This run uses the IHP SG13G2 PDK with a modified .lib file. The gates' delay, capacitance and power values were changed, so the results differ from those of the original IHP SG13G2. The other PDK files (.lef, .gds, wire RC) are unchanged.

File: src/rtl/add_share_ctrl.sv
// Arbitrates two requesters onto one shared fixed-latency adder.
// It sequences issue, wait and response, and reports per-request service time.
module add_share_ctrl #(
   parameter int ADD_LAT = 3
) (
   input  logic        clk,
   input  logic        rst_n,
   input  logic [1:0]  req_valid,
   output logic [1:0]  req_ready,
   input  logic [47:0] req_a,
   input  logic [47:0] req_b,
   input  logic [9:0]  req_mbit_a,
   input  logic [9:0]  req_mbit_b,
   output logic [23:0] add_a,
   output logic [23:0] add_b,
   output logic [4:0]  add_mbit_a,
   output logic [4:0]  add_mbit_b,
   output logic        add_start,
   input  logic        add_sign,
   input  logic [3:0]  add_exp,
   input  logic [18:0] add_man,
   input  logic [4:0]  add_mbit,
   input  logic [4:0]  add_bias,
   output logic        rsp_valid,
   input  logic        rsp_ready,
   output logic        rsp_id,
   output logic [23:0] rsp_data,
   output logic [4:0]  rsp_mbit,
   output logic [4:0]  rsp_bias,
   output logic [18:0] rsp_cycles
);

   typedef enum logic [1:0] {IDLE, ISSUE, WAIT, RESP} state_t;

   localparam logic [3:0]  LAT_LAST = 4'(ADD_LAT - 1);
   localparam logic [19:0] LAT_OVH  = 20'(ADD_LAT + 2);
   localparam logic [18:0] CNT_MAX  = '1;

   function automatic logic [4:0] clamp_mbit(input logic [4:0] m);
      return (m > 5'd19) ? 5'd19 : m;
   endfunction

   state_t            state_q, state_d;
   logic              last_q, last_d;
   logic [3:0]        lat_q, lat_d;
   logic [1:0][18:0]  wait_q, wait_d;
   logic              id_q, id_d;
   logic [23:0]       a_q, a_d, b_q, b_d;
   logic [4:0]        ma_q, ma_d, mb_q, mb_d;
   logic [18:0]       cyc_q, cyc_d;
   logic [23:0]       rsp_data_q, rsp_data_d;
   logic [4:0]        rsp_mbit_q, rsp_mbit_d;
   logic [4:0]        rsp_bias_q, rsp_bias_d;
   logic [18:0]       rsp_cycles_q, rsp_cycles_d;

   logic              gnt_id;
   logic [1:0]        hs;
   logic [18:0]       sel_wait;
   logic [19:0]       svc_sum;

   // Ready is gated by rst_n so it reads zero while reset is held.
   always_comb begin
      gnt_id = 1'b0;
      if (req_valid == 2'b11) begin
         gnt_id = ~last_q;
      end else if (req_valid[1]) begin
         gnt_id = 1'b1;
      end
      req_ready = 2'b00;
      if (rst_n && (state_q == IDLE) && (|req_valid)) begin
         req_ready = gnt_id ? 2'b10 : 2'b01;
      end
      hs = req_valid & req_ready;
   end

   always_comb begin
      for (int i = 0; i < 2; i++) begin
         wait_d[i] = wait_q[i];
         if (!req_valid[i] || hs[i]) begin
            wait_d[i] = '0;
         end else if (!req_ready[i] && (wait_q[i] != CNT_MAX)) begin
            wait_d[i] = wait_q[i] + 19'd1;
         end
      end
   end

   always_comb begin
      state_d      = state_q;
      last_d       = last_q;
      lat_d        = lat_q;
      id_d         = id_q;
      a_d          = a_q;
      b_d          = b_q;
      ma_d         = ma_q;
      mb_d         = mb_q;
      cyc_d        = cyc_q;
      rsp_data_d   = rsp_data_q;
      rsp_mbit_d   = rsp_mbit_q;
      rsp_bias_d   = rsp_bias_q;
      rsp_cycles_d = rsp_cycles_q;
      sel_wait     = gnt_id ? wait_q[1] : wait_q[0];
      svc_sum      = {1'b0, sel_wait} + LAT_OVH;

      unique case (state_q)
         IDLE: begin
            if (|hs) begin
               state_d = ISSUE;
               id_d    = gnt_id;
               last_d  = gnt_id;
               a_d     = gnt_id ? req_a[47:24] : req_a[23:0];
               b_d     = gnt_id ? req_b[47:24] : req_b[23:0];
               ma_d    = clamp_mbit(gnt_id ? req_mbit_a[9:5] : req_mbit_a[4:0]);
               mb_d    = clamp_mbit(gnt_id ? req_mbit_b[9:5] : req_mbit_b[4:0]);
               cyc_d   = svc_sum[19] ? CNT_MAX : svc_sum[18:0];
            end
         end
         ISSUE: begin
            state_d = WAIT;
            lat_d   = LAT_LAST;
         end
         WAIT: begin
            // The adder result is only trusted on the edge closing the final wait cycle.
            if (lat_q == 4'd0) begin
               state_d      = RESP;
               rsp_data_d   = {add_sign, add_exp, add_man};
               rsp_mbit_d   = add_mbit;
               rsp_bias_d   = add_bias;
               rsp_cycles_d = cyc_q;
            end else begin
               lat_d = lat_q - 4'd1;
            end
         end
         RESP: begin
            if (rsp_ready) begin
               state_d = IDLE;
            end
         end
         default: state_d = IDLE;
      endcase
   end

   always_ff @(posedge clk or negedge rst_n) begin
      if (!rst_n) begin
         state_q      <= IDLE;
         last_q       <= 1'b1;
         lat_q        <= '0;
         wait_q       <= '0;
         id_q         <= 1'b0;
         a_q          <= '0;
         b_q          <= '0;
         ma_q         <= '0;
         mb_q         <= '0;
         cyc_q        <= '0;
         rsp_data_q   <= '0;
         rsp_mbit_q   <= '0;
         rsp_bias_q   <= '0;
         rsp_cycles_q <= '0;
      end else begin
         state_q      <= state_d;
         last_q       <= last_d;
         lat_q        <= lat_d;
         wait_q       <= wait_d;
         id_q         <= id_d;
         a_q          <= a_d;
         b_q          <= b_d;
         ma_q         <= ma_d;
         mb_q         <= mb_d;
         cyc_q        <= cyc_d;
         rsp_data_q   <= rsp_data_d;
         rsp_mbit_q   <= rsp_mbit_d;
         rsp_bias_q   <= rsp_bias_d;
         rsp_cycles_q <= rsp_cycles_d;
      end
   end

   assign add_a      = a_q;
   assign add_b      = b_q;
   assign add_mbit_a = ma_q;
   assign add_mbit_b = mb_q;
   assign add_start  = (state_q == ISSUE);
   assign rsp_valid  = (state_q == RESP);
   assign rsp_id     = id_q;
   assign rsp_data   = rsp_data_q;
   assign rsp_mbit   = rsp_mbit_q;
   assign rsp_bias   = rsp_bias_q;
   assign rsp_cycles = rsp_cycles_q;

endmodule

File: config.mk
export PLATFORM = ihp-sg13g2
export DESIGN_NAME = add_share_ctrl
export DESIGN_NICKNAME = d
export VERILOG_FILES = /design/src/rtl/add_share_ctrl.sv
export SDC_FILE = /design/constraint.sdc
export NUM_CORES = 1
export LEC_CHECK = 0
export BUFFER_PORTS_ARGS = -buffer_cell sg13g2_buf_1
export CAP_MARGIN = 20
export CORE_UTILIZATION = 48
export DETAILED_ROUTE_END_ITERATION = 12
export HOLD_SLACK_MARGIN = 0.03
export LIB_FILES = /design/modified/sg13g2_stdcell_typ_1p20V_25C.lib
export PLACE_DENSITY = 0.79
export SYNTH_ARGS = -nofsm -noshare
export SYNTH_HDL_FRONTEND = slang
export SYNTH_SLANG_ARGS = --single-unit
File: constraint.sdc
create_clock -name clk -period 1 [get_ports clk]
set_input_delay 0.05 -clock clk [delete_from_list [all_inputs] [get_ports clk]]
set_output_delay 0.05 -clock clk [all_outputs]
set_load 0.02 [all_outputs]
File: ihp-sg13g2_excerpts/config.mk
# Excerpt of ihp-sg13g2/config.mk
# A value set with ?= is a default, which the design's own settings replace.
export DONT_USE_CELLS += \
sg13g2_lgcp_1 \
sg13g2_sighold \
sg13g2_slgcp_1 \
sg13g2_dfrbp_2
export MIN_ROUTING_LAYER    ?= Metal2
export MAX_ROUTING_LAYER    ?= Metal5
File: ihp-sg13g2_excerpts/tech.lef
# Excerpt of ihp-sg13g2/lef/sg13g2_tech.lef
LAYER Metal2
  TYPE ROUTING ;
  DIRECTION VERTICAL ;
  PITCH 0.48 ;
  WIDTH 0.20 ;
END Metal2
LAYER Metal3
  TYPE ROUTING ;
  DIRECTION HORIZONTAL ;
  PITCH 0.42 ;
  WIDTH 0.20 ;
END Metal3
LAYER Metal4
  TYPE ROUTING ;
  DIRECTION VERTICAL ;
  PITCH 0.48 ;
  WIDTH 0.20 ;
END Metal4
LAYER Metal5
  TYPE ROUTING ;
  DIRECTION HORIZONTAL ;
  PITCH 0.42 ;
  WIDTH 0.20 ;
END Metal5
# Excerpt of ihp-sg13g2/lef/sg13g2_stdcell.lef
SITE CoreSite
  CLASS CORE ;
  SIZE 0.48 BY 3.78 ;
END CoreSite
File: ihp-sg13g2_excerpts/setRC.tcl
# Excerpt of ihp-sg13g2/setRC.tcl
# kohm/um and pF/um, for estimates until the routed wires are extracted.
set_layer_rc -layer Metal2 -resistance 2.53519E-03 -capacitance 1.69121E-04
set_layer_rc -layer Metal3 -resistance 1.54329E-03 -capacitance 1.82832E-04
set_layer_rc -layer Metal4 -resistance 6.31424E-04 -capacitance 1.66454E-04
set_layer_rc -layer Metal5 -resistance 6.84051E-04 -capacitance 8.57431E-05
set_wire_rc -signal -resistance 2.07259E-03 -capacitance 1.73072E-04
set_wire_rc -clock -resistance 2.48603E-03 -capacitance 1.44812E-04
File: ihp-sg13g2_excerpts/modified/cells.lib
/* modified .lib (not the original values) */
/* An excerpt, not the whole library; the values are the modified ones that the flow read. Cells:
   for some kinds of gate, the type with the most instances after synthesis of run 1. It also covers
   part of the worst setup path after layout of run 1. Delay tables are given for some arcs of that
   path, cut to the rows and columns near its slews and loads. Of an arc's conditions, only those
   that set its delay on the path are kept. Further tables are examples, with their first few index
   points only. Everything else is left out. */
/* /design/modified/sg13g2_stdcell_typ_1p20V_25C.lib (modified) */
library (sg13g2_stdcell_typ_1p20V_25C) {
  delay_model : table_lookup;
  capacitive_load_unit (1,pf);
  leakage_power_unit : "1pW";
  time_unit : "1ns";
  voltage_unit : "1V";
  nom_voltage : 1.2;
  power_lut_template (POWER_7x7ds1) {
    variable_1 : input_transition_time;
    variable_2 : total_output_net_capacitance;
  }
  lu_table_template (TIMING_DELAY_7x7ds1) {
    variable_1 : input_net_transition;
    variable_2 : total_output_net_capacitance;
  }
  power_lut_template (passive_POWER_7x1ds1) {
    variable_1 : input_transition_time;
  }
  cell (sg13g2_a22oi_1) {
    area : 10.8486;
    cell_leakage_power : 91.6509;
    pin (Y) {
      direction : "output";
      function : "!((A1*A2)+(B1*B2))";
      timing () {
        related_pin : "B2";
        timing_sense : negative_unate;
        timing_type : combinational;
        when : "(A1 * !A2)";
        cell_fall (TIMING_DELAY_7x7ds1) {
          index_1 ("0.0186, 0.0966");
          index_2 ("0.001, 0.0234");
          values ( \
            "0.0287202, 0.106662", \
            "0.0496757, 0.141448" \
          );
        }
      }
    }
    pin (A1) {
      direction : "input";
      capacitance : 0.00248289;
      rise_capacitance : 0.00246446;
      fall_capacitance : 0.00250132;
    }
    pin (A2) {
      direction : "input";
      capacitance : 0.00247655;
      rise_capacitance : 0.00251765;
      fall_capacitance : 0.00243546;
    }
    pin (B1) {
      direction : "input";
      capacitance : 0.0024303;
      rise_capacitance : 0.00254004;
      fall_capacitance : 0.00232056;
    }
    pin (B2) {
      direction : "input";
      capacitance : 0.00241231;
      rise_capacitance : 0.00246303;
      fall_capacitance : 0.0023616;
    }
  }
  cell (sg13g2_and2_1) {
    area : 9.072;
    cell_leakage_power : 55.044;
    pin (X) {
      direction : "output";
      function : "(A*B)";
      timing () {
        related_pin : "A";
        timing_sense : positive_unate;
        timing_type : combinational;
        cell_rise (TIMING_DELAY_7x7ds1) {
          index_1 ("0.0186, 0.0966");
          index_2 ("0.001, 0.0234");
          values ( \
            "0.0689494, 0.140485", \
            "0.102427, 0.174975" \
          );
        }
      }
    }
    pin (A) {
      direction : "input";
      capacitance : 0.00190692;
      rise_capacitance : 0.00190828;
      fall_capacitance : 0.00190556;
    }
    pin (B) {
      direction : "input";
      capacitance : 0.00190209;
      rise_capacitance : 0.00194212;
      fall_capacitance : 0.00186206;
    }
  }
  cell (sg13g2_buf_1) {
    area : 7.2576;
    cell_leakage_power : 83.8409;
    pin (X) {
      direction : "output";
      function : "A";
    }
    pin (A) {
      direction : "input";
      capacitance : 0.00205968;
      rise_capacitance : 0.00208638;
      fall_capacitance : 0.00203299;
    }
  }
  cell (sg13g2_buf_4) {
    area : 14.5152;
    pin (X) {
      direction : "output";
      function : "A";
      timing () {
        related_pin : "A";
        timing_sense : positive_unate;
        timing_type : combinational;
        cell_rise (TIMING_DELAY_7x7ds1) {
          index_1 ("0.0186, 0.0966");
          index_2 ("0.001, 0.0936");
          values ( \
            "0.0496039, 0.10253", \
            "0.0787934, 0.132548" \
          );
        }
      }
    }
    pin (A) {
      direction : "input";
      capacitance : 0.00336896;
      rise_capacitance : 0.00351187;
      fall_capacitance : 0.00322605;
    }
  }
  cell (sg13g2_dfrbpq_1) {
    area : 48.9888;
    cell_leakage_power : 296.099;
    pin (Q) {
      direction : "output";
      function : "IQ";
      timing () {
        related_pin : "CLK";
        timing_sense : non_unate;
        timing_type : rising_edge;
        cell_fall (TIMING_DELAY_7x7ds1) {
          index_1 ("0.0186, 0.0966");
          index_2 ("0.001, 0.0234");
          values ( \
            "0.100285, 0.135927", \
            "0.124731, 0.160454" \
          );
        }
      }
    }
    pin (CLK) {
      direction : "input";
      capacitance : 0.0026035;
      rise_capacitance : 0.00279119;
      fall_capacitance : 0.00238453;
      internal_power () {
        rise_power (passive_POWER_7x1ds1) {
          index_1 ("0.0186, 0.0966");
          values ( \
            "0.0106049, 0.0102341" \
          );
        }
      }
    }
    pin (D) {
      direction : "input";
      capacitance : 0.00133444;
      rise_capacitance : 0.00132496;
      fall_capacitance : 0.00134394;
    }
    pin (RESET_B) {
      direction : "input";
      capacitance : 0.00478146;
      rise_capacitance : 0.00479079;
      fall_capacitance : 0.00477368;
    }
    ff (IQ,IQN) {
      clear : "RESET_B'";
      clocked_on : "CLK";
      next_state : "D";
    }
  }
  cell (sg13g2_dlygate4sd3_1) {
    area : 16.3296;
    pin (X) {
      direction : "output";
      function : "A";
      timing () {
        related_pin : "A";
        timing_sense : positive_unate;
        timing_type : combinational;
        cell_rise (TIMING_DELAY_7x7ds1) {
          index_1 ("0.0186, 0.0966, 0.174");
          index_2 ("0.001, 0.0234");
          values ( \
            "0.241536, 0.296069", \
            "0.269968, 0.324528", \
            "0.290972, 0.345473" \
          );
        }
      }
    }
    pin (A) {
      direction : "input";
      capacitance : 0.00136659;
      rise_capacitance : 0.00134968;
      fall_capacitance : 0.00138352;
    }
  }
  cell (sg13g2_inv_1) {
    area : 5.4432;
    cell_leakage_power : 31.5016;
    pin (Y) {
      direction : "output";
      function : "!(A)";
      timing () {
        related_pin : "A";
        timing_sense : negative_unate;
        timing_type : combinational;
        cell_rise (TIMING_DELAY_7x7ds1) {
          index_1 ("0.0186, 0.0966, 0.174");
          index_2 ("0.001, 0.0234, 0.039");
          values ( \
            "0.0143953, 0.0594278, 0.0896959", \
            "0.0278834, 0.0891653, 0.120639", \
            "0.0346215, 0.112721, 0.147866" \
          );
        }
      }
    }
    pin (A) {
      direction : "input";
      capacitance : 0.00240866;
      rise_capacitance : 0.00245213;
      fall_capacitance : 0.0023652;
    }
  }
  cell (sg13g2_mux2_1) {
    area : 18.144;
    cell_leakage_power : 167.511;
    pin (X) {
      direction : "output";
      function : "(!S*A0)+(S*A1)";
      timing () {
        related_pin : "A0";
        timing_sense : positive_unate;
        timing_type : combinational;
        cell_rise (TIMING_DELAY_7x7ds1) {
          index_1 ("0.0186, 0.0966");
          index_2 ("0.001, 0.0234, 0.039");
          values ( \
            "0.0474351, 0.0898365, 0.116489", \
            "0.068758, 0.111359, 0.138069" \
          );
        }
      }
      internal_power () {
        related_pin : "S";
        rise_power (POWER_7x7ds1) {
          index_1 ("0.0186, 0.0966");
          index_2 ("0.001, 0.0234");
          values ( \
            "0.0131613, 0.0137132", \
            "0.0130289, 0.0135528" \
          );
        }
      }
    }
    pin (A0) {
      direction : "input";
      capacitance : 0.0025303;
      rise_capacitance : 0.00256894;
      fall_capacitance : 0.00249165;
    }
    pin (A1) {
      direction : "input";
      capacitance : 0.002625;
      rise_capacitance : 0.00266348;
      fall_capacitance : 0.00258651;
    }
    pin (S) {
      direction : "input";
      capacitance : 0.00459578;
      rise_capacitance : 0.0046379;
      fall_capacitance : 0.00455367;
    }
  }
  cell (sg13g2_nand2_1) {
    area : 7.2576;
    cell_leakage_power : 51.9972;
    pin (Y) {
      direction : "output";
      function : "!(A*B)";
    }
    pin (A) {
      direction : "input";
      capacitance : 0.00277049;
      rise_capacitance : 0.00281053;
      fall_capacitance : 0.00273045;
    }
    pin (B) {
      direction : "input";
      capacitance : 0.002859;
      rise_capacitance : 0.00297219;
      fall_capacitance : 0.00274579;
    }
  }
  cell (sg13g2_nand2_2) {
    area : 10.8864;
    pin (Y) {
      direction : "output";
      function : "!(A*B)";
      timing () {
        related_pin : "B";
        timing_sense : negative_unate;
        timing_type : combinational;
        cell_rise (TIMING_DELAY_7x7ds1) {
          index_1 ("0.0186, 0.0966");
          index_2 ("0.001, 0.0468");
          values ( \
            "0.0233821, 0.0858085", \
            "0.0463341, 0.126829" \
          );
        }
      }
    }
    pin (A) {
      direction : "input";
      capacitance : 0.00536796;
      rise_capacitance : 0.00545685;
      fall_capacitance : 0.00527907;
    }
    pin (B) {
      direction : "input";
      capacitance : 0.0054846;
      rise_capacitance : 0.00571422;
      fall_capacitance : 0.00525499;
    }
  }
  cell (sg13g2_nand2b_1) {
    area : 9.072;
    pin (Y) {
      direction : "output";
      function : "!(!A_N*B)";
      timing () {
        related_pin : "B";
        timing_sense : negative_unate;
        timing_type : combinational;
        cell_fall (TIMING_DELAY_7x7ds1) {
          index_1 ("0.0186, 0.0966, 0.174");
          index_2 ("0.001, 0.0234");
          values ( \
            "0.0359626, 0.125881", \
            "0.0581106, 0.159568", \
            "0.0716546, 0.188889" \
          );
        }
      }
    }
    pin (A_N) {
      direction : "input";
      capacitance : 0.00215249;
      rise_capacitance : 0.00218122;
      fall_capacitance : 0.00212377;
    }
    pin (B) {
      direction : "input";
      capacitance : 0.00290436;
      rise_capacitance : 0.00301796;
      fall_capacitance : 0.00279076;
    }
  }
  cell (sg13g2_nor2_1) {
    area : 7.2576;
    cell_leakage_power : 38.974;
    pin (Y) {
      direction : "output";
      function : "!(A+B)";
      timing () {
        related_pin : "A";
        timing_sense : negative_unate;
        timing_type : combinational;
        cell_rise (TIMING_DELAY_7x7ds1) {
          index_1 ("0.0186, 0.0966, 0.174");
          index_2 ("0.001, 0.0234");
          values ( \
            "0.0339778, 0.140063", \
            "0.0531446, 0.165272", \
            "0.0635591, 0.187269" \
          );
        }
      }
    }
    pin (A) {
      direction : "input";
      capacitance : 0.00246295;
      rise_capacitance : 0.00243987;
      fall_capacitance : 0.00248604;
    }
    pin (B) {
      direction : "input";
      capacitance : 0.00236444;
      rise_capacitance : 0.00242414;
      fall_capacitance : 0.00230473;
    }
  }
  cell (sg13g2_o21ai_1) {
    area : 9.072;
    cell_leakage_power : 89.9144;
    pin (Y) {
      direction : "output";
      function : "!((A1+A2)*B1)";
      timing () {
        related_pin : "B1";
        timing_sense : negative_unate;
        timing_type : combinational;
        when : "(!A1 * A2)";
        cell_rise (TIMING_DELAY_7x7ds1) {
          index_1 ("0.0186, 0.0966");
          index_2 ("0.001, 0.0234, 0.039");
          values ( \
            "0.0157268, 0.0623178, 0.0936906", \
            "0.0299952, 0.0883536, 0.120409" \
          );
        }
      }
      internal_power () {
        related_pin : "B1";
        rise_power (POWER_7x7ds1) {
          index_1 ("0.0186, 0.0966");
          index_2 ("0.001, 0.0234");
          values ( \
            "0.00188149, 0.00245205", \
            "0.0017111, 0.00218983" \
          );
        }
      }
    }
    pin (A1) {
      direction : "input";
      capacitance : 0.0032704;
      rise_capacitance : 0.00336025;
      fall_capacitance : 0.00318055;
    }
    pin (A2) {
      direction : "input";
      capacitance : 0.00324038;
      rise_capacitance : 0.00342171;
      fall_capacitance : 0.00305905;
    }
    pin (B1) {
      direction : "input";
      capacitance : 0.00311334;
      rise_capacitance : 0.00320063;
      fall_capacitance : 0.00302605;
    }
  }
  cell (sg13g2_or2_1) {
    area : 9.072;
    cell_leakage_power : 78.1286;
    pin (X) {
      direction : "output";
      function : "(A+B)";
      timing () {
        related_pin : "A";
        timing_sense : positive_unate;
        timing_type : combinational;
        cell_rise (TIMING_DELAY_7x7ds1) {
          index_1 ("0.0186, 0.0966");
          index_2 ("0.001, 0.0234");
          values ( \
            "0.042275, 0.0917557", \
            "0.0701478, 0.120021" \
          );
        }
      }
    }
    pin (A) {
      direction : "input";
      capacitance : 0.00219719;
      rise_capacitance : 0.00218878;
      fall_capacitance : 0.00220559;
    }
    pin (B) {
      direction : "input";
      capacitance : 0.00204444;
      rise_capacitance : 0.00209057;
      fall_capacitance : 0.00199829;
    }
  }
  cell (sg13g2_xnor2_1) {
    area : 14.5152;
    cell_leakage_power : 163.604;
    pin (Y) {
      direction : "output";
      function : "!(A^B)";
      timing () {
        related_pin : "A";
        timing_sense : non_unate;
        timing_type : combinational;
        cell_rise (TIMING_DELAY_7x7ds1) {
          index_1 ("0.0186, 0.0966, 0.174");
          index_2 ("0.001, 0.0234, 0.039");
          values ( \
            "0.0500444, 0.171502, 0.254239", \
            "0.0753828, 0.201096, 0.284169", \
            "0.0911234, 0.226658, 0.310448" \
          );
        }
      }
    }
    pin (A) {
      direction : "input";
      capacitance : 0.00607153;
      rise_capacitance : 0.00610738;
      fall_capacitance : 0.00603569;
    }
    pin (B) {
      direction : "input";
      capacitance : 0.00549537;
      rise_capacitance : 0.00551838;
      fall_capacitance : 0.00547237;
    }
  }
}
Results with the modified .lib:
# --- Cells and area after synthesis of run 1, for the excerpt's cell types ---
synth_cell_usage:
  columns: ["cell_type", "count", "area_um2"]
  rows:
  - ["dfrbpq_1", 176, 8622.0]
  - ["mux2_1", 92, 1669.2]
  - ["o21ai_1", 77, 698.5]
  - ["inv_1", 59, 321.1]
  - ["nor2_1", 55, 399.2]
  - ["nand2_1", 54, 391.9]
  - ["a22oi_1", 47, 509.9]
  - ["buf_1", 38, 275.8]
  - ["xnor2_1", 23, 333.8]
  - ["nand2b_1", 12, 108.9]
  - ["and2_1", 8, 72.6]
  - ["or2_1", 5, 45.4]
  - ["other types (19)", 164, 1932.3]
  - ["all cells", 810, 15380.7]

# --- Worst setup path after layout of run 1, arc by arc ---
# Extracted parasitics: loads include the wires, and delays are computed at the effective capacitance, not at the whole load.
layout_path_start:
  path_kind: "register to register"
  launch_clk_at_ns: 0.2371
layout_path_arcs:
  columns: ["cell_type", "arc", "edges", "input_wire_delay_ns", "in_slew_ns", "fanout", "load_cap_pF", "cell_delay_ns"]
  rows:
  - ["dfrbpq_1", "CLK to Q", "rise to fall", 0.0000, 0.0194, 3, 0.0145, 0.1219]
  - ["nand2b_2", "A_N to Y", "fall to fall", 0.0001, 0.0342, 2, 0.0138, 0.1149]
  - ["nand2_2", "B to Y", "fall to rise", 0.0002, 0.0563, 3, 0.0183, 0.0613]
  - ["buf_4", "A to X", "rise to rise", 0.0004, 0.0518, 8, 0.0455, 0.0869]
  - ["buf_4", "A to X", "rise to rise", 0.0015, 0.0426, 8, 0.0421, 0.0819]
  - ["nand2b_1", "B to Y", "rise to fall", 0.0004, 0.0401, 1, 0.0098, 0.0788]
  - ["o21ai_1", "B1 to Y", "fall to rise", 0.0002, 0.0663, 1, 0.0087, 0.0429]
  - ["dlygate4sd3_1", "A to X", "rise to rise", 0.0002, 0.0708, 1, 0.0061, 0.2730]
  - ["a22oi_1", "B2 to Y", "rise to fall", 0.0001, 0.0318, 1, 0.0018, 0.0353]
layout_path_end:
  arrival_ns: 1.1370
  required_time_ns: 1.1612
  setup_slack_ns: 0.0242

Results with the modified .lib:
==> results of run 1 <==
## routing by layer
metal / vias to the layer above / global-route usage [%] / part of all wire (%)
Metal4: 10 / 2.30 / 11
Metal5: - / 0 / 0.11
Metal1: 4072 / - / -
Metal3: 616 / 17.8 / 37
Metal2: 4281 / 36.6 / 52
## sequential cells by signal, summed over array words and instances (netlist names)
name	count
wait_q	38
add_a	24
add_b	24
rsp_data	24
cyc_q	19
rsp_cycles	19
add_mbit_a	5
add_mbit_b	5
rsp_bias	5
rsp_mbit	5
lat_q	4
state_q	2
last_q	1
rsp_id	1
## cell families after synthesis
group                  share of synthesized area (%)
AND/OR/NAND/NOR                                 11.8
multiplexers                                    10.9
AO/OA/AOI/OAI                                   11.0
flip-flops                                      56.1
buffers and inverters                           6.39
XOR/XNOR                                        3.96
## worst min-delay path: stages
cell	delay, ns
buf_1	0.08
o21ai_1	0.09
nor2_1	0.04
## cell type report
type                       instances  area, um^2
fill                            1186        8920
sequential                       176        8620
multi-input combinational        512        5870
timing repair buffer             580        5720
clock buffer                      49        1500
inverter                          59         321
clock inverter                    16        87.1
## timing repair
item                       4_1_cts  5_1_grt
gates resized for setup          7       28
hold endpoints to repair        94        0
setup endpoints to repair        2      120
hold buffers                   151        0
setup buffers                    1       11
pin swaps                        1        9
## layout by cell type (no fill, tap or decap), types with 23 or more instances in the layout
master	n
o21ai_1	77
xnor2_1	23
nor2_1	53
buf_8	36
nand2_1	52
a22oi_1	47
dlygate4sd3_1	151
mux2_1	92
buf_1	404
a21oi_1	31
inv_1	75
dfrbpq_1	175
## path summary, 6_finish.rpt
kind	from	to	slack [ns]	cells after the start
worst max-delay path	last_q$_DFFE_PN1P_	add_mbit_b[1]$_DFFE_PN0P_	0.02	8
worst min-delay path	req_valid[1]	wait_q[24]$_DFFE_PN0P_	0.05	3
worst max register to register	last_q$_DFFE_PN1P_	add_mbit_b[1]$_DFFE_PN0P_	0.02	8
worst min register to register	cyc_q[1]$_DFFE_PN0P_	rsp_cycles[1]$_DFFE_PN0P_	0.18	2
max in group asynchronous	rst_n	rsp_mbit[3]$_DFFE_PN0P_	0.34	5
min in group asynchronous	rst_n	cyc_q[2]$_DFFE_PN0P_	0.14	2
## power by group through the flow
stage | clock network [mW] | registers (mW) | logic [mW]
after floorplan | 0 | 14.3 | 3.28
after global placement | 0 | 13.2 | 6.96
after detailed placement | 0 | 13.2 | 7.10
after CTS | 9.10 | 13.2 | 7.71
after global routing | 9.57 | 13.6 | 8.72
final | 9.23 | 13.4 | 8.27
## per-stage QoR
step	power (mW)	std cells	instance area, um^2	TNS, ns
3_3_place_gp	20.1	1164	17800	0
6_report	30.9	1392	22100	0
5_1_grt	31.9	1392	22100	-0.128
4_1_cts	30.0	1381	21900	0
3_5_place_dp	20.3	1164	17800	0
2_1_floorplan	17.5	810	15400	0
==> metrics.yaml, run 1 <==
cells_and_area:
  drive_gt1_share_pct: 7.33
  nNetsFinal: 1533
  utilization_pct: 71.3
  n_antenna_cell: 0
  area_growth_pct: 43.8
worst_setup_path:
  worst_setup_path_start_kind: "flip-flop"
  path_cells: "nand2b_2, nand2_2, buf_4, buf_4, nand2b_1, o21ai_1, dlygate4sd3_1, a22oi_1"
  cp_num_buf_inv: 3
  crit_required_ns: 1.16
  end_kind: "flip-flop"
  critPathTopFamily: "buffers and inverters"
  slowest_delay_ns: 0.27
  path_max_fanout: 8
  slowest_stage: "dlygate4sd3_1"
  crit_path_frequent_cell: "buf_4"
  path_class: "flip-flop to flip-flop"
  crit_arrival_ns: 1.14
yosys:
  synth_cells: 810
  ys_seq_elements: 176
  ys_top_cells_by_count: "dfrbpq_1, mux2_1, o21ai_1, inv_1, nor2_1"
  synth_top_area_share_pct: 56.1
  synth_area_per_cell_um2: 19.0
  yosys_warnings: 1
  synth_most_common_cell: "dfrbpq_1"
  synth_top_area_cell: "dfrbpq_1"
  synth_area_leaders: "dfrbpq_1, mux2_1, o21ai_1"
  synth_seq_area_share_pct: 56.1
  syn_area_um2: 15400
  synthDistinctLibCells: 31
  synthesis.nets: 965
  yosys_most_used_dff: "dfrbpq_1"
clocking:
  clk_pin_slew_worst_paths_ns: 0.02
  htreeDepth: 5
  cts_buffer_depth: 3
  clock_latency_ns: 0.24
  numCtsBuffers: 49
  root_buffer: "buf_8"
  cts_sinks: 176
  tritoncts: "done"
power_and_ir_drop:
  power_switching_share_pct: 24.0
  p_switching_mw: 7.42
  p_int_mw: 23.5
  p_per_area_nw_per_um2: 1400
  clockPowerShare_pct: 29.9
  pwr-share-seq_pct: 43.4
  static-leakage-power_nw: 518
  p_comb_share_pct: 26.7
  max-vdd-ir-drop_mv: 31.4
drt:
  vias: 8979
  drt_first_pass_iters: 5
  vias_per_cell: 6.45
  wl_mm: 48.0
  dr_wl_metal4_mm: 5.24
  drc_errors: 0
  wl_metal3_mm: 17.9
  wl_metal2_mm: 24.8
  drtIter0Drc: 847
  wl_per_cell_um: 34.5
  drtAntennaViolNets: 0
grt:
  antenna_found_initial: 0
  overflow: 0
  grt_pass1_vias: 8758
  grt_start_max_net_pins: 17
  grt_usage_pct: 13.6
  grt_first_pass_wirelength_mm: 69.5
placed_design:
  place_hpwl_mm: 27.5
  place_ws_ns: 0.0382
  gp_congestion: 0.617
  place.port_buffers: 270
timing:
  drv_fanout: 1
  worst_pin_slew_ns: 0.204
  layout_setup_ws_ns: 0.0242
  max_slew_margin_pct: 91.9
  min_period_over_period_pct: 97.6
  hold_viol: 0
  setup_viol: 0
  maxSlewViolCount: 0
  fin_crit_ns: 0.976
  max_freq_ghz: 1.02
  hold_slack_ns: 0.0523
  fin_worst_skew_ns: 0.00603
  rsz0062_at_grt: "yes"
floorplan:
  die_area_um2: 45800
  fp-row-count: 46
  die-width_um: 214
  fp.dieH_um: 214
  core_area_um2: 31000
  tap-cell-count: 0
  pin_count: 271
  start_util_pct: 49.5
job:
  cap_violations: 0
min_path:
  hold_path_class: "input port to flip-flop"
status:
  violations: "max-fanout violations"
  status: "finished with violations"
Note: power is estimated with default switching activity, not from simulation.
==> run 2: changes to the inputs <==
==> config.mk (replaced) <==
export PLATFORM = ihp-sg13g2
export DESIGN_NAME = add_share_ctrl
export DESIGN_NICKNAME = d
export VERILOG_FILES = /design/src/rtl/add_share_ctrl.sv
export SDC_FILE = /design/constraint.sdc
export NUM_CORES = 1
export LEC_CHECK = 0
export CAP_MARGIN = 20
export CORE_UTILIZATION = 56
export DETAILED_ROUTE_END_ITERATION = 12
export DONT_BUFFER_PORTS = 1
export HOLD_SLACK_MARGIN = 0.03
export LIB_FILES = /design/modified/sg13g2_stdcell_typ_1p20V_25C.lib
export PLACE_DENSITY = 0.78
export SYNTH_ARGS = -nofsm -noshare
export SYNTH_HDL_FRONTEND = slang
export SYNTH_SLANG_ARGS = --single-unit
Results with the modified .lib:
==> metrics.yaml, run 2 (synthesized netlist as in run 1, its figures left out) <==
power_and_ir_drop:
  power_mw: 29.5  # -4.5%
  p_per_area_nw_per_um2: 1470  # +5.1%
  static-leakage-power_nw: 416  # -20%
  max-vdd-ir-drop_mv: 16.7  # -47%
worst_setup_path:
  path_class: "flip-flop to flip-flop"
  regToRegEndpoint: "rsp_data[10]$_DFFE_PN0P_"
  worst_setup_path_start_kind: "flip-flop"
  crit_arrival_ns: 1.16  # +0.02 ns
  r2r_cells: 9  # +1
  end_kind: "flip-flop"
  r2r_slack_ns: -0.005  # -0.03 ns
  path_max_fanout: 8  # unchanged
  crit_required_ns: 1.16  # about the same
  r2r_start: "lat_q[2]$_DFFE_PN0P_"
grt:
  overflow: 0  # unchanged
  grt_pass1_vias: 7455  # -15%
  grt_first_pass_wirelength_mm: 60.8  # -12%
  grt_usage_pct: 13.8  # +0.16 points
  antenna_found_initial: 0  # unchanged
  grt_start_max_net_pins: 134  # +117
placed_design:
  place.port_buffers: 0  # -100%
  place_ws_ns: -0.00689  # -0.0451 ns
  place_hpwl_mm: 24.8  # -9.8%
  place_area_um2: 15700  # -12%
  gp_congestion: 0.668  # +8.3%
  placed_cells: 865  # -26%
clocking:
  clock_latency_ns: 0.24  # about the same
  cts_buffer_depth: 3  # unchanged
  htreeDepth: 5  # unchanged
  numCtsBuffers: 49  # unchanged
  tritoncts: "done"
  clk_pin_slew_worst_paths_ns: 0.02  # about the same
  root_buffer: "buf_8"
  cts_sinks: 176  # unchanged
drt:
  drtAntennaViolNets: 0  # unchanged
  drtIter0Drc: 645  # -24%
  vias_per_cell: 7.04  # +9.2%
  wl_per_cell_um: 38.7  # +12%
  drc_errors: 0  # unchanged
  vias: 7775  # -13%
  drt_first_pass_iters: 5  # unchanged
  wl_mm: 42.7  # -11%
floorplan:
  die_area_um2: 40300  # -12%
  start_util_pct: 57.3  # +7.8 points
  fp-row-count: 43  # -6.5%
  fp.dieH_um: 201  # -6.2%
  pin_count: 271  # unchanged
  die-width_um: 201  # -6.2%
  core_area_um2: 26800  # -14%
  tap-cell-count: 0  # unchanged
cells_and_area:
  largest_register_ffs: 38  # unchanged
  layout_common_cells: "dfrbpq_1, dlygate4sd3_1, buf_1, mux2_1, o21ai_1"
  utilization_pct: 74.9  # +3.6 points
  fin_cells: 1104  # -21%
  n_antenna_cell: 0  # unchanged
  drive_gt1_share_pct: 9.69  # +2.4 points
  area_growth_pct: 30.7
  post-route-cell-area_um2: 20100  # -9.1%
  largest-register: "wait_q"
  nNetsFinal: 1245  # -19%
  mostFrequentLayoutCell: "dfrbpq_1"
  nFillCells: 951  # -20%
timing:
  setup_viol: 1  # +1
  fin_crit_ns: 1.01  # +0.0294 ns
  tns_ns: -0.00525  # -0.00525 ns
  max_slew_margin_pct: 91.8  # about the same
  layout_setup_ws_ns: -0.00525  # -0.0294 ns
  hold_slack_ns: -0.0823  # -0.135 ns
  worst_pin_slew_ns: 0.205  # +0.00114 ns
  rsz0062_at_grt: "yes"
  drv_fanout: 1  # unchanged
  fin_worst_skew_ns: 0.00942  # +0.00339 ns
  hold_viol: 63  # +63
  max_freq_ghz: 0.995  # -2.9%
  maxSlewViolCount: 0  # unchanged
  min_period_over_period_pct: 101  # +2.9 points
min_path:
  hold_path_class: "input port to async pin"
job:
  cap_violations: 0  # unchanged
status:
  violations: "negative hold slack, max-fanout violations, negative setup slack"
  status: "finished with violations"
[run 2: cell types whose count changed in the layout (fill, tap and decap cells not counted), moves of 3 or more]
cell	previous run	this run
buf_8	36	40
buf_2	13	18
dlygate4sd3_1	151	154
buf_1	404	105
[run 2: area by class of cell]
class                   count  area, um^2  share of cell area, %
flip-flops and latches    176        8620                   42.9
multi-input cells         512        5850                   29.1
repair buffers            292        3720                   18.5
inverters                  59         321                   1.60
clock buffers              49        1500                   7.48
clock inverters            16        87.1                  0.433
[run 2: critical path, cell delays in order (launching register included)]
cell and delay (ns):
dfrbpq_1 0.14, nor3_2 0.11, and2_2 0.16, nand2_2 0.06, buf_4 0.07, buf_8 0.06, buf_4 0.07, buf_4 0.07
buf_4 0.07, mux2_1 0.10
[run 2: repair_timing]
action / 4_1_cts / 5_1_grt
gates resized for setup: 2 / 21
hold buffers: 154 / 0
setup buffers: 2 / 10
endpoints found under the hold margin: 152 / 0
endpoints found under the setup margin: 11 / 101
pin swaps: 1 / 17
[run 2: worst max path at each step]
stage                                       from                       end  slack, ns  cells after the start
after floorplan           wait_q[23]$_DFFE_PN0P_     cyc_q[17]$_DFFE_PN0P_       0.05                      9
after global placement    state_q[0]$_DFFE_PN0P_     cyc_q[12]$_DFFE_PN0P_       0.03                      6
after detailed placement  state_q[0]$_DFFE_PN0P_      add_a[5]$_DFFE_PN0P_     -0.007                      6
after CTS                     last_q$_DFFE_PN1P_              req_ready[0]     0.0009                      7
after global routing        lat_q[2]$_DFFE_PN0P_  rsp_data[10]$_DFFE_PN0P_      -0.04                      9
final                       lat_q[2]$_DFFE_PN0P_  rsp_data[10]$_DFFE_PN0P_     -0.005                      9
[run 2: metal layers]
metal / part of all wire, % / wire (um) / GRT usage, % / vias to the layer above
Metal2: 53 / 22400 / 37.9 / 3781
Metal5: 0.026 / 11 / 0 / -
Metal3: 37 / 15800 / 17.3 / 494
Metal4: 10 / 4450 / 2.49 / 5
Metal1: - / - / - / 3495
[run 2: power by group]
group	internal, mW	switching (mW)
logic	3.18	2.05
clock network	6.93	2.32
registers	12.5	2.55
